<file path="src/rtl/fifo_write_arbiter.sv">
// Two-requester write arbiter in front of a FIFO: round-robin grants with a burst limit.
// Optional FIFO_ARB_STALL_CNT_EN adds a saturating stall_cnt output.
module fifo_write_arbiter #(
  parameter int unsigned WIDTH     = 8,
  parameter int unsigned MAX_BURST = 4
) (
  input  logic             clk,
  input  logic             res,
  input  logic             req0,
  input  logic [WIDTH-1:0] wdata0,
  input  logic             req1,
  input  logic [WIDTH-1:0] wdata1,
  input  logic             full,
  output logic             gnt0,
  output logic             gnt1,
  output logic             shift_in,
  output logic [WIDTH-1:0] wdata,
  output logic [1:0]       owner
`ifdef FIFO_ARB_STALL_CNT_EN
  ,
  output logic [15:0]      stall_cnt
`endif
);

  localparam int unsigned CNT_W = 8;
  localparam logic [CNT_W-1:0] CNT_LAST = CNT_W'(MAX_BURST - 1);

  typedef enum logic [1:0] {
    IDLE = 2'b00,
    OWN0 = 2'b01,
    OWN1 = 2'b10
  } state_t;

  state_t           state_q, state_d;
  logic [CNT_W-1:0] cnt_q, cnt_d;
  logic             last_q, last_d;
  logic             acc0, acc1;
  logic [WIDTH-1:0] wdata_mux;

  // State, burst counter and last-served pointer
  always_ff @(posedge clk) begin
    if (res) begin
      state_q <= IDLE;
      cnt_q   <= '0;
      last_q  <= 1'b1;
    end else begin
      state_q <= state_d;
      cnt_q   <= cnt_d;
      last_q  <= last_d;
    end
  end

  always_comb begin
    state_d   = state_q;
    cnt_d     = cnt_q;
    last_d    = last_q;
    acc0      = 1'b0;
    acc1      = 1'b0;
    wdata_mux = '0;
    case (state_q)
      IDLE: begin
        // On a tie the requester that was not served last wins
        if (req0 && (!req1 || last_q)) state_d = OWN0;
        else if (req1)                 state_d = OWN1;
      end
      OWN0: begin
        wdata_mux = wdata0;
        if (!req0) begin
          last_d  = 1'b0;
          cnt_d   = '0;
          state_d = req1 ? OWN1 : IDLE;
        end else if (!full) begin
          acc0 = 1'b1;
          if (cnt_q == CNT_LAST) begin
            last_d  = 1'b0;
            cnt_d   = '0;
            state_d = req1 ? OWN1 : OWN0;
          end else begin
            cnt_d = cnt_q + CNT_W'(1);
          end
        end
      end
      OWN1: begin
        wdata_mux = wdata1;
        if (!req1) begin
          last_d  = 1'b1;
          cnt_d   = '0;
          state_d = req0 ? OWN0 : IDLE;
        end else if (!full) begin
          acc1 = 1'b1;
          if (cnt_q == CNT_LAST) begin
            last_d  = 1'b1;
            cnt_d   = '0;
            state_d = req0 ? OWN0 : OWN1;
          end else begin
            cnt_d = cnt_q + CNT_W'(1);
          end
        end
      end
      default: state_d = IDLE;
    endcase
  end

  // Reset suppresses any write in the cycle it is asserted
  assign gnt0     = acc0 & ~res;
  assign gnt1     = acc1 & ~res;
  assign shift_in = (acc0 | acc1) & ~res;
  assign wdata    = res ? '0 : wdata_mux;
  assign owner    = state_q;

`ifdef FIFO_ARB_STALL_CNT_EN
  logic stall;
  assign stall = full & (((state_q == OWN0) & req0) | ((state_q == OWN1) & req1));

  // Saturating count of cycles the owner was blocked by a full FIFO
  always_ff @(posedge clk) begin
    if (res)                               stall_cnt <= '0;
    else if (stall && stall_cnt != 16'hFFFF) stall_cnt <= stall_cnt + 16'd1;
  end
`endif

endmodule

</file>
<file path="config.mk">
export PLATFORM = asap7
export DESIGN_NAME = fifo_write_arbiter
export DESIGN_NICKNAME = d
export VERILOG_FILES = /design/src/rtl/fifo_write_arbiter.sv
export SDC_FILE = /design/constraint.sdc
export NUM_CORES = 1
export LEC_CHECK = 0
export BUFFER_PORTS_ARGS = -buffer_cell BUFx2_ASAP7_75t_R
export CORE_ASPECT_RATIO = 0.75
export CORE_MARGIN = 3
export CORE_UTILIZATION = 50
export CORNER = WC
export CTS_CLUSTER_SIZE = 8
export DETAILED_ROUTE_END_ITERATION = 16
export GPL_TIMING_DRIVEN = 1
export HOLD_SLACK_MARGIN = 12.0
export PLACE_DENSITY = 0.89
export SLEW_MARGIN = 15
export SYNTH_ARGS = -nofsm -noshare
export SYNTH_HDL_FRONTEND = slang
export SYNTH_SLANG_ARGS = --single-unit
</file>
<file path="constraint.sdc">
# times in ps, capacitances in fF
create_clock -name clk -period 1190 [get_ports clk]
set_input_delay 119 -clock clk [delete_from_list [all_inputs] [get_ports clk]]
set_output_delay 119 -clock clk [all_outputs]
set_load 0.5 [all_outputs]
</file>
==> results.json, run 1 <==
{
  "run_status": "complete, no violations",
  "antenna_left": 0,
  "synth_cells": 93,
  "boundaryPins": 34,
  "first_iter_violations": 25,
  "cp-end-kind": "output port",
  "track_usage": 0.03129,
  "portBuffers": 33,
  "clockRootBuffer": "BUFx2",
  "hold_violations": 0,
  "slew_headroom": 0.5517,
  "setup_tns_ps": 0,
  "worstPathArrival_ps": 397,
  "yosysWarnings": 1,
  "dp_slack_ps": 725.9,
  "core_um2": 20.62,
  "cts.path.max_buffers": 2,
  "synth_area_um2": 11.33,
  "m2_length_um": 80,
  "setup_viol": 0,
  "fmax_ghz": 1.940,
  "max_cap_viol_count": 0,
  "crit_path_max_fanout": 11,
  "critical_path.most_common_cell": "AND2x2",
  "dieWidth_um": 11.50,
  "grt_overflow": 0,
  "place_area_um2": 13.95,
  "start_util": 0.5495,
  "fin_ws_ps": 674.5,
  "startpoint_type": "flop",
  "layout-drive-gt1-share": 0.5120,
  "holdCritPathClass": "in2reg",
  "reg2regPathDepth": 5,
  "place.gp.congestion": 0.4679,
  "routed_wl_um": 298,
  "drc_errors": 0,
  "die_area_um2": 116.4,
  "first_pass_iters": 2,
  "grt_pass1_wl_um": 453,
  "finalCritPeriodShare": 0.4332,
  "postCtsHoldBufs": 0,
  "syn_avg_cell_area_um2": 0.1218,
  "wl_m3_um": 123,
  "synth.distinct_cells": 22,
  "fillers": 120,
  "cp_cell_sequence": "INVx2 > AND2x2 > AO22x1 > AND2x2 > BUFx2",
  "cp_top_family": "flip-flops",
  "num_antenna_cells": 0,
  "area_delta_synth_final_pct": 25.74,
  "htreeDepth": 1,
  "cp_slowest_cell": "DFFHQNx1",
  "vias": 964,
  "final_cell_mix": "37 x BUFx2, 12 x AND2x2, 11 x DFFHQNx1, 9 x AND3x1",
  "worst_pin_slew_ps": 143.5,
  "clk_pin_slew_ps": 30,
  "path_class": "reg2out",
  "via_per_inst": 6.301,
  "cts_sinks": 11,
  "skew_ps": 3.740,
  "hold_ws_ps": 75.30,
  "post-cts-setup-buffers": 0,
  "die-height_um": 10.12,
  "design_area_um2": 14.24,
  "slowest_delay_ps": 138,
  "worstSkewPairLatency_ps": 58,
  "cts_made_buffers": 3,
  "cellPowerDensity_mw_per_mm2": 1726,
  "finalCriticalPeriod_ps": 515.5,
  "cp.required_ps": 1071,
  "cts_tree": "built",
  "dp_hpwl_um": 261.5,
  "peakVddDrop_mv": 0.7561,
  "ys_seq_area_frac": 0.2831,
  "p_leak_nw": 185.9,
  "rows": 14,
  "cp.depth": 5,
  "grt_pass1_vias": 935,
  "wl_m4_um": 37,
  "synth_nets": 114,
  "ys_ff_latch": 11,
  "rsz0062_at_grt": "false",
  "cp_num_buf_inv": 2,
  "whs_path_depth": 2,
  "routedWlPerCell_um": 1.948,
  "nNetsFinal": 147,
  "grt_max_degree": 12,
  "drv_slew": 0,
  "layout_commonest_cell": "BUFx2",
  "cts_resized": 0
}
## path summary, 6_finish.rpt
path,slack (ps),from,endpoint
max,674,owner[1]$_SDFFE_PP0P_,wdata[5]
min reg2reg,83,last_q$_SDFFE_PP1P_,last_q$_SDFFE_PP1P_
min,75,res,owner[0]$_SDFFE_PP0P_
max reg2reg,732,owner[1]$_SDFFE_PP0P_,cnt_q[5]$_SDFFE_PP0P_
## cells by family (layout without fill, tap and decap cells)
logic type                count (synthesis)  in the layout  synth area share
DFF                                      11             11            0.2831
buffers and inverters                    10             42           0.07465
AOI/OAI and AO/OA                        26             26            0.2690
and+or+nand+nor                          44             44            0.3436
xor gates and xnor gates                  2              2           0.02960
## per-stage QoR
step	power, mW	util	instances
floorplan	0.01745	-	93
global placement	0.01944	0.6768	149
detailed placement	0.01962	0.6768	149
CTS	0.02469	0.6909	153
global route	0.02562	0.6909	153
finish	0.02458	0.6909	153
## synthesized netlist by cell type (all sizes together)
library cell	instances	share of area
AND2	12	0.093
AND3	9	0.069
AND4	1	0.0090
AO21	1	0.0077
AO22	8	0.093
AOI21	1	0.010
BUF	5	0.053
DFFHQN	11	0.28
INV	5	0.022
NAND2	8	0.062
NOR2	2	0.015
OA21	5	0.045
OA211	5	0.051
OAI21	6	0.062
OR2	2	0.015
OR3	8	0.062
OR4	2	0.018
XNOR2	1	0.015
XOR2	1	0.014
## flip-flops by register name, summed over array words and instances, names as in the netlist
name	count
cnt_q	8
last_q	1
owner	2
## power breakdown
part	internal, mW	switching [mW]
Combinational	0.00479	0.00380
Clock	0.00264	0.00266
Sequential	0.00950	0.00101
## cell type report
class / count / area (um^2) / area share
multi-input combinational: 72 / 7.275 / 0.5107
inverter: 5 / 0.2479 / 0.01740
timing repair buffer: 33 / 2.406 / 0.1689
sequential: 11 / 3.208 / 0.2252
tap: 28 / 0.8165 / 0.05732
clock buffer: 4 / 0.2916 / 0.02047
## worst register-to-register path: cells and delay by family (launching register included)
family | cells | stage delay (ps)
simple gates | 3 | 179
flops | 1 | 134
xor+xnor | 2 | 132
## layer usage
| metal | vias up | part of all wire | global-route usage |
|---|---|---|---|
| M4 | 46 | 0.12 | 0.02492 |
| M1 | 393 | - | - |
| M2 | 458 | 0.27 | 0.04882 |
| M7 | - | 0 | 0 |
| M3 | 67 | 0.41 | 0.05497 |
| M5 | 0 | 0.19 | 0.02827 |
| M6 | 0 | 0 | 0 |
(Power assumes the default switching activity.)
==> inputs of run 2 (changes only) <==
- CORE_UTILIZATION: 50 -> 49
- PLACE_DENSITY: 0.89 -> 0.88
- clock period: 1190 -> 540 ps (I/O delays scaled with it)
==> run 2 against run 1 <==
Against the previous run: cell count rose by 1.3%; critical path type unchanged; combinational power rose by 130%; core utilization barely moved; critical endpoint is now shift_in; clock power rose by 120%; via count rose by 1.5%.
==> results.json, run 2 (synthesis results as in run 1) <==
{
  "run_status": "complete, no violations",
  "worstPathArrival_ps": 392,
  "wl_m3_um": 123,
  "post-cts-setup-buffers": 0,
  "max_cap_viol_count": 0,
  "vias": 978,
  "die-height_um": 10.16,
  "cp.required_ps": 486,
  "final_cells": 155,
  "portBuffers": 33,
  "fmax_ghz": 2.240,
  "slew_headroom": 0.6824,
  "cts_sinks": 11,
  "startpoint_type": "flop",
  "cellPowerDensity_mw_per_mm2": 3794,
  "fillers": 114,
  "via_per_inst": 6.310,
  "cp_slowest_cell": "DFFHQNx1",
  "slowest_delay_ps": 94,
  "drv_slew": 0,
  "dp_hpwl_um": 260.5,
  "grt_max_degree": 12,
  "antenna_left": 0,
  "first_pass_iters": 3,
  "place_area_um2": 14.03,
  "drc_errors": 0,
  "holdCritPathClass": "in2reg",
  "wl_m4_um": 36,
  "peakVddDrop_mv": 1.611,
  "rsz0062_at_grt": "false",
  "cts.path.max_buffers": 2,
  "num_antenna_cells": 0,
  "regMostFlops": "cnt_q",
  "r2r_setup_slack_ps": 99,
  "cp_cell_sequence": "BUFx2 > INVx2 > AND2x2 > AND3x1 > OR2x2 > BUFx2",
  "cts_tree": "built",
  "routed_wl_um": 305,
  "worstSkewPairLatency_ps": 60,
  "critical_path.most_common_cell": "BUFx2",
  "layout-drive-gt1-share": 0.5197,
  "hold_ws_ps": 32.45,
  "finalCriticalPeriod_ps": 446.4,
  "grt_pass1_wl_um": 453,
  "cp-end-kind": "output port",
  "setup_tns_ps": 0,
  "cts_resized": 0,
  "nNetsFinal": 149,
  "rows": 14,
  "final_cell_mix": "39 x BUFx2, 12 x AND2x2, 11 x DFFHQNx1, 9 x AND3x1",
  "placed_cells": 150,
  "routedWlPerCell_um": 1.968,
  "crit_path_max_fanout": 10,
  "p_leak_nw": 188.0,
  "layout_commonest_cell": "BUFx2",
  "grt_pass1_vias": 941,
  "setup_viol": 0,
  "track_usage": 0.03142,
  "first_iter_violations": 5,
  "cts_made_buffers": 3,
  "clockRootBuffer": "BUFx2",
  "path_class": "reg2out",
  "dieWidth_um": 11.55,
  "area_delta_synth_final_pct": 27.02,
  "core_um2": 20.82,
  "hold_violations": 0,
  "grt_overflow": 0,
  "place.gp.congestion": 0.4688,
  "worst_pin_slew_ps": 101.6,
  "skew_ps": 4.098,
  "clk_pin_slew_ps": 31,
  "htreeDepth": 1,
  "die_area_um2": 117.4,
  "m2_length_um": 84,
  "start_util": 0.5441,
  "boundaryPins": 34,
  "largest_reg_flops": 8,
  "finalCritPeriodShare": 0.8266,
  "design_area_um2": 14.39
}
-- run 2: cell count changes in the layout (fill, tap and decap cells not counted), sizes merged --
cell,before,now
BUF,37,39
-- run 2: repair_timing --
item / CTS / global route
hold buffers: 1 / 0
endpoints found under the hold margin: 1 / 0
setup endpoints to repair: 0 / 0
-- run 2: stage by stage --
stage / setup WS (ps) / power [mW] / utilization
final: 93.62 / 0.05459 / 0.6912
after global routing: 77.22 / 0.05672 / 0.6912
after CTS: 92.40 / 0.05476 / 0.6912
after detailed placement: 101.3 / 0.04329 / 0.6737
after global placement: 111.6 / 0.04292 / 0.6737
after floorplan: 130.3 / 0.03825 / -
-- run 2: worst paths after layout --
kind,from,end,cells past startpoint
worst min-delay path,res,owner[0]$_SDFFE_PP0P_,3
worst max register to register,owner[0]$_SDFFE_PP0P_,cnt_q[5]$_SDFFE_PP0P_,5
worst max-delay path,owner[1]$_SDFFE_PP0P_,shift_in,6
worst min register to register,last_q$_SDFFE_PP1P_,last_q$_SDFFE_PP1P_,1
-- run 2: worst max-delay path, delay by kind of cell (launching register included) --
kind                   cells  cell delay (ps)
buffers and inverters      3              112
AND/OR/NAND/NOR            3              126
flip-flops                 1               94
-- run 2: layer usage --
layer  vias to the layer above  global-route usage
M4                          51             0.02544
M1                         396                   -
M5                           2             0.03303
M7                           -                   0
M3                          53             0.05529
M6                           0                   0
M2                         476             0.04482
-- run 2: layout make-up --
cell class                      count  area [um^2]  share of cell area
Multi-Input combinational cell     72        7.275              0.5056
Sequential cell                    11        3.208              0.2229
Timing Repair Buffer               35        2.552              0.1773
Tap cell                           28       0.8165             0.05674
Clock buffer                        4       0.2916             0.02026
Inverter                            5       0.2479             0.01722
-- run 2: where the power goes --
| group | leakage [nW] | total (mW) | switching, mW | internal (mW) |
|---|---|---|---|---|
| clock network | 3.77 | 0.0119 | 0.00611 | 0.00582 |
| registers | 29.1 | 0.0223 | 0.00135 | 0.0209 |
| logic | 155 | 0.0204 | 0.00938 | 0.0108 |
==> inputs of run 3 (changes only) <==
- CORE_UTILIZATION: 49 -> 44
- PLACE_DENSITY: 0.88 -> 0.84
- clock period: 540 -> 405 ps (I/O delays scaled with it)
==> run 3 against run 2 <==
Against the previous run: critical path depth is the same; clock skew shrank 0.45 ps; largest power group is now combinational logic; register-to-register slack lost 75 ps; critical path type unchanged; hold slack lost 13 ps; global-route usage shrank 0.058 points; die area grew 5.0%; sequential cell count is the same; first-iteration DRC count grew to 2.8 times the previous value; worst setup slack lost 80 ps.
==> results.json, run 3 (synthesis results as in run 1) <==
{
  "skew_ps": 3.650,
  "drc_errors": 0,
  "m2_length_um": 80,
  "cts.path.max_buffers": 2,
  "grt_pass1_vias": 950,
  "holdCritPathClass": "in2reg",
  "p_leak_nw": 201.8,
  "final_cells": 163,
  "finalCriticalPeriod_ps": 391.2,
  "die_area_um2": 123.3,
  "worstPathArrival_ps": 351,
  "htreeDepth": 1,
  "wl_m3_um": 150,
  "routedWlPerCell_um": 1.926,
  "fmax_ghz": 2.556,
  "largest_reg_flops": 8,
  "dp_hpwl_um": 266.2,
  "start_util": 0.4796,
  "cts_made_buffers": 3,
  "boundaryPins": 34,
  "grt_pass1_wl_um": 475,
  "num_antenna_cells": 0,
  "worst_pin_slew_ps": 98.46,
  "portBuffers": 33,
  "clockRootBuffer": "BUFx2",
  "cts_tree": "built",
  "die-height_um": 10.39,
  "finalCritPeriodShare": 0.9659,
  "nNetsFinal": 155,
  "cts_sinks": 11,
  "layout_commonest_cell": "BUFx2",
  "max_cap_viol_count": 0,
  "slew_headroom": 0.6923,
  "grt_overflow": 0,
  "layout-drive-gt1-share": 0.5414,
  "via_per_inst": 6.160,
  "final_cell_mix": "43 x BUFx2, 11 x DFFHQNx1, 10 x AND2x2, 9 x AND3x1",
  "wl_m4_um": 34,
  "whs_path_depth": 3,
  "antenna_left": 0,
  "setup_viol": 0,
  "drv_slew": 0,
  "area_delta_synth_final_pct": 33.33,
  "first_pass_iters": 4,
  "crit_path_max_fanout": 10,
  "first_iter_violations": 14,
  "startpoint_type": "flop",
  "rsz0062_at_grt": "false",
  "worstSkewPairLatency_ps": 59,
  "clk_pin_slew_ps": 29,
  "dieWidth_um": 11.86,
  "run_status": "complete, no violations",
  "peakVddDrop_mv": 2.391,
  "place.gp.congestion": 0.4641,
  "regMostFlops": "cnt_q",
  "vias": 1004,
  "rows": 15,
  "cellPowerDensity_mw_per_mm2": 5050,
  "cp.required_ps": 365,
  "core_um2": 23.62,
  "placed_cells": 156,
  "grt_max_degree": 12,
  "track_usage": 0.03084,
  "reg2regPathDepth": 5,
  "routed_wl_um": 314,
  "path_class": "reg2out",
  "cp-end-kind": "output port",
  "hold_violations": 0,
  "power.total_uw": 76.28
}
-- run 3: cell count changes in the layout (fill, tap and decap cells not counted), sizes merged --
cell / delta
BUF: +6
-- run 3: path summary, 6_finish.rpt --
kind / from / to / slack, ps
max reg2reg: cnt_q[1]$_SDFFE_PP0P_ / cnt_q[6]$_SDFFE_PP0P_ / 24
min: res / owner[0]$_SDFFE_PP0P_ / 19
min reg2reg: last_q$_SDFFE_PP1P_ / last_q$_SDFFE_PP1P_ / 84
max: owner[1]$_SDFFE_PP0P_ / shift_in / 14
-- run 3: cell type report --
cell class | instances | area, um^2
Timing Repair Buffer | 41 | 3.076
Clock buffer | 4 | 0.2916
Multi-Input combinational cell | 72 | 7.392
Fill cell | 129 | 8.515
Tap cell | 30 | 0.8748
Sequential cell | 11 | 3.208
Inverter | 5 | 0.2624
-- run 3: worst max-delay path: stages (launching register included) --
cell	delay [ps]
DFFHQNx1	90
BUFx6f	42
INVx2	23
AND2x4	38
AND3x1	41
OR2x2	30
BUFx2	26
-- run 3: power by group --
group / total (mW) / switching, mW / internal, mW
logic: 0.0316 / 0.0143 / 0.0172
clock network: 0.0156 / 0.00788 / 0.00776
registers: 0.0290 / 0.00107 / 0.0279
-- run 3: layer usage --
layer	track usage	part of all wire	up-vias
M7	0	0	-
M6	0	0	0
M5	0.02413	0.16	0
M4	0.02160	0.11	32
M3	0.06151	0.48	74
M2	0.04496	0.25	489
M1	-	-	409
-- run 3: repair_timing --
item	in CTS	in global routing
hold endpoints to repair	1	0
endpoints found under the setup margin	9	9
hold buffers	1	0
setup buffers	2	0
resized for setup	2	3
-- run 3: stage by stage --
step / setup slack, ps / setup TNS [ps] / cell area, um^2 / utilization / hold slack, ps
6_report: 13.81 / 0 / 15.10 / 0.6395 / 19.15
5_1_grt: 0.8512 / 0 / 15.10 / 0.6395 / 18.21
4_1_cts: 5.152 / 0 / 14.97 / 0.6340 / 18.30
3_5_place_dp: 30.48 / 0 / 14.39 / 0.6093 / 64.31
3_3_place_gp: 37.66 / 0 / 14.39 / 0.6093 / 63.61
2_1_floorplan: -3.607 / -3.607 / 11.33 / - / 31.82
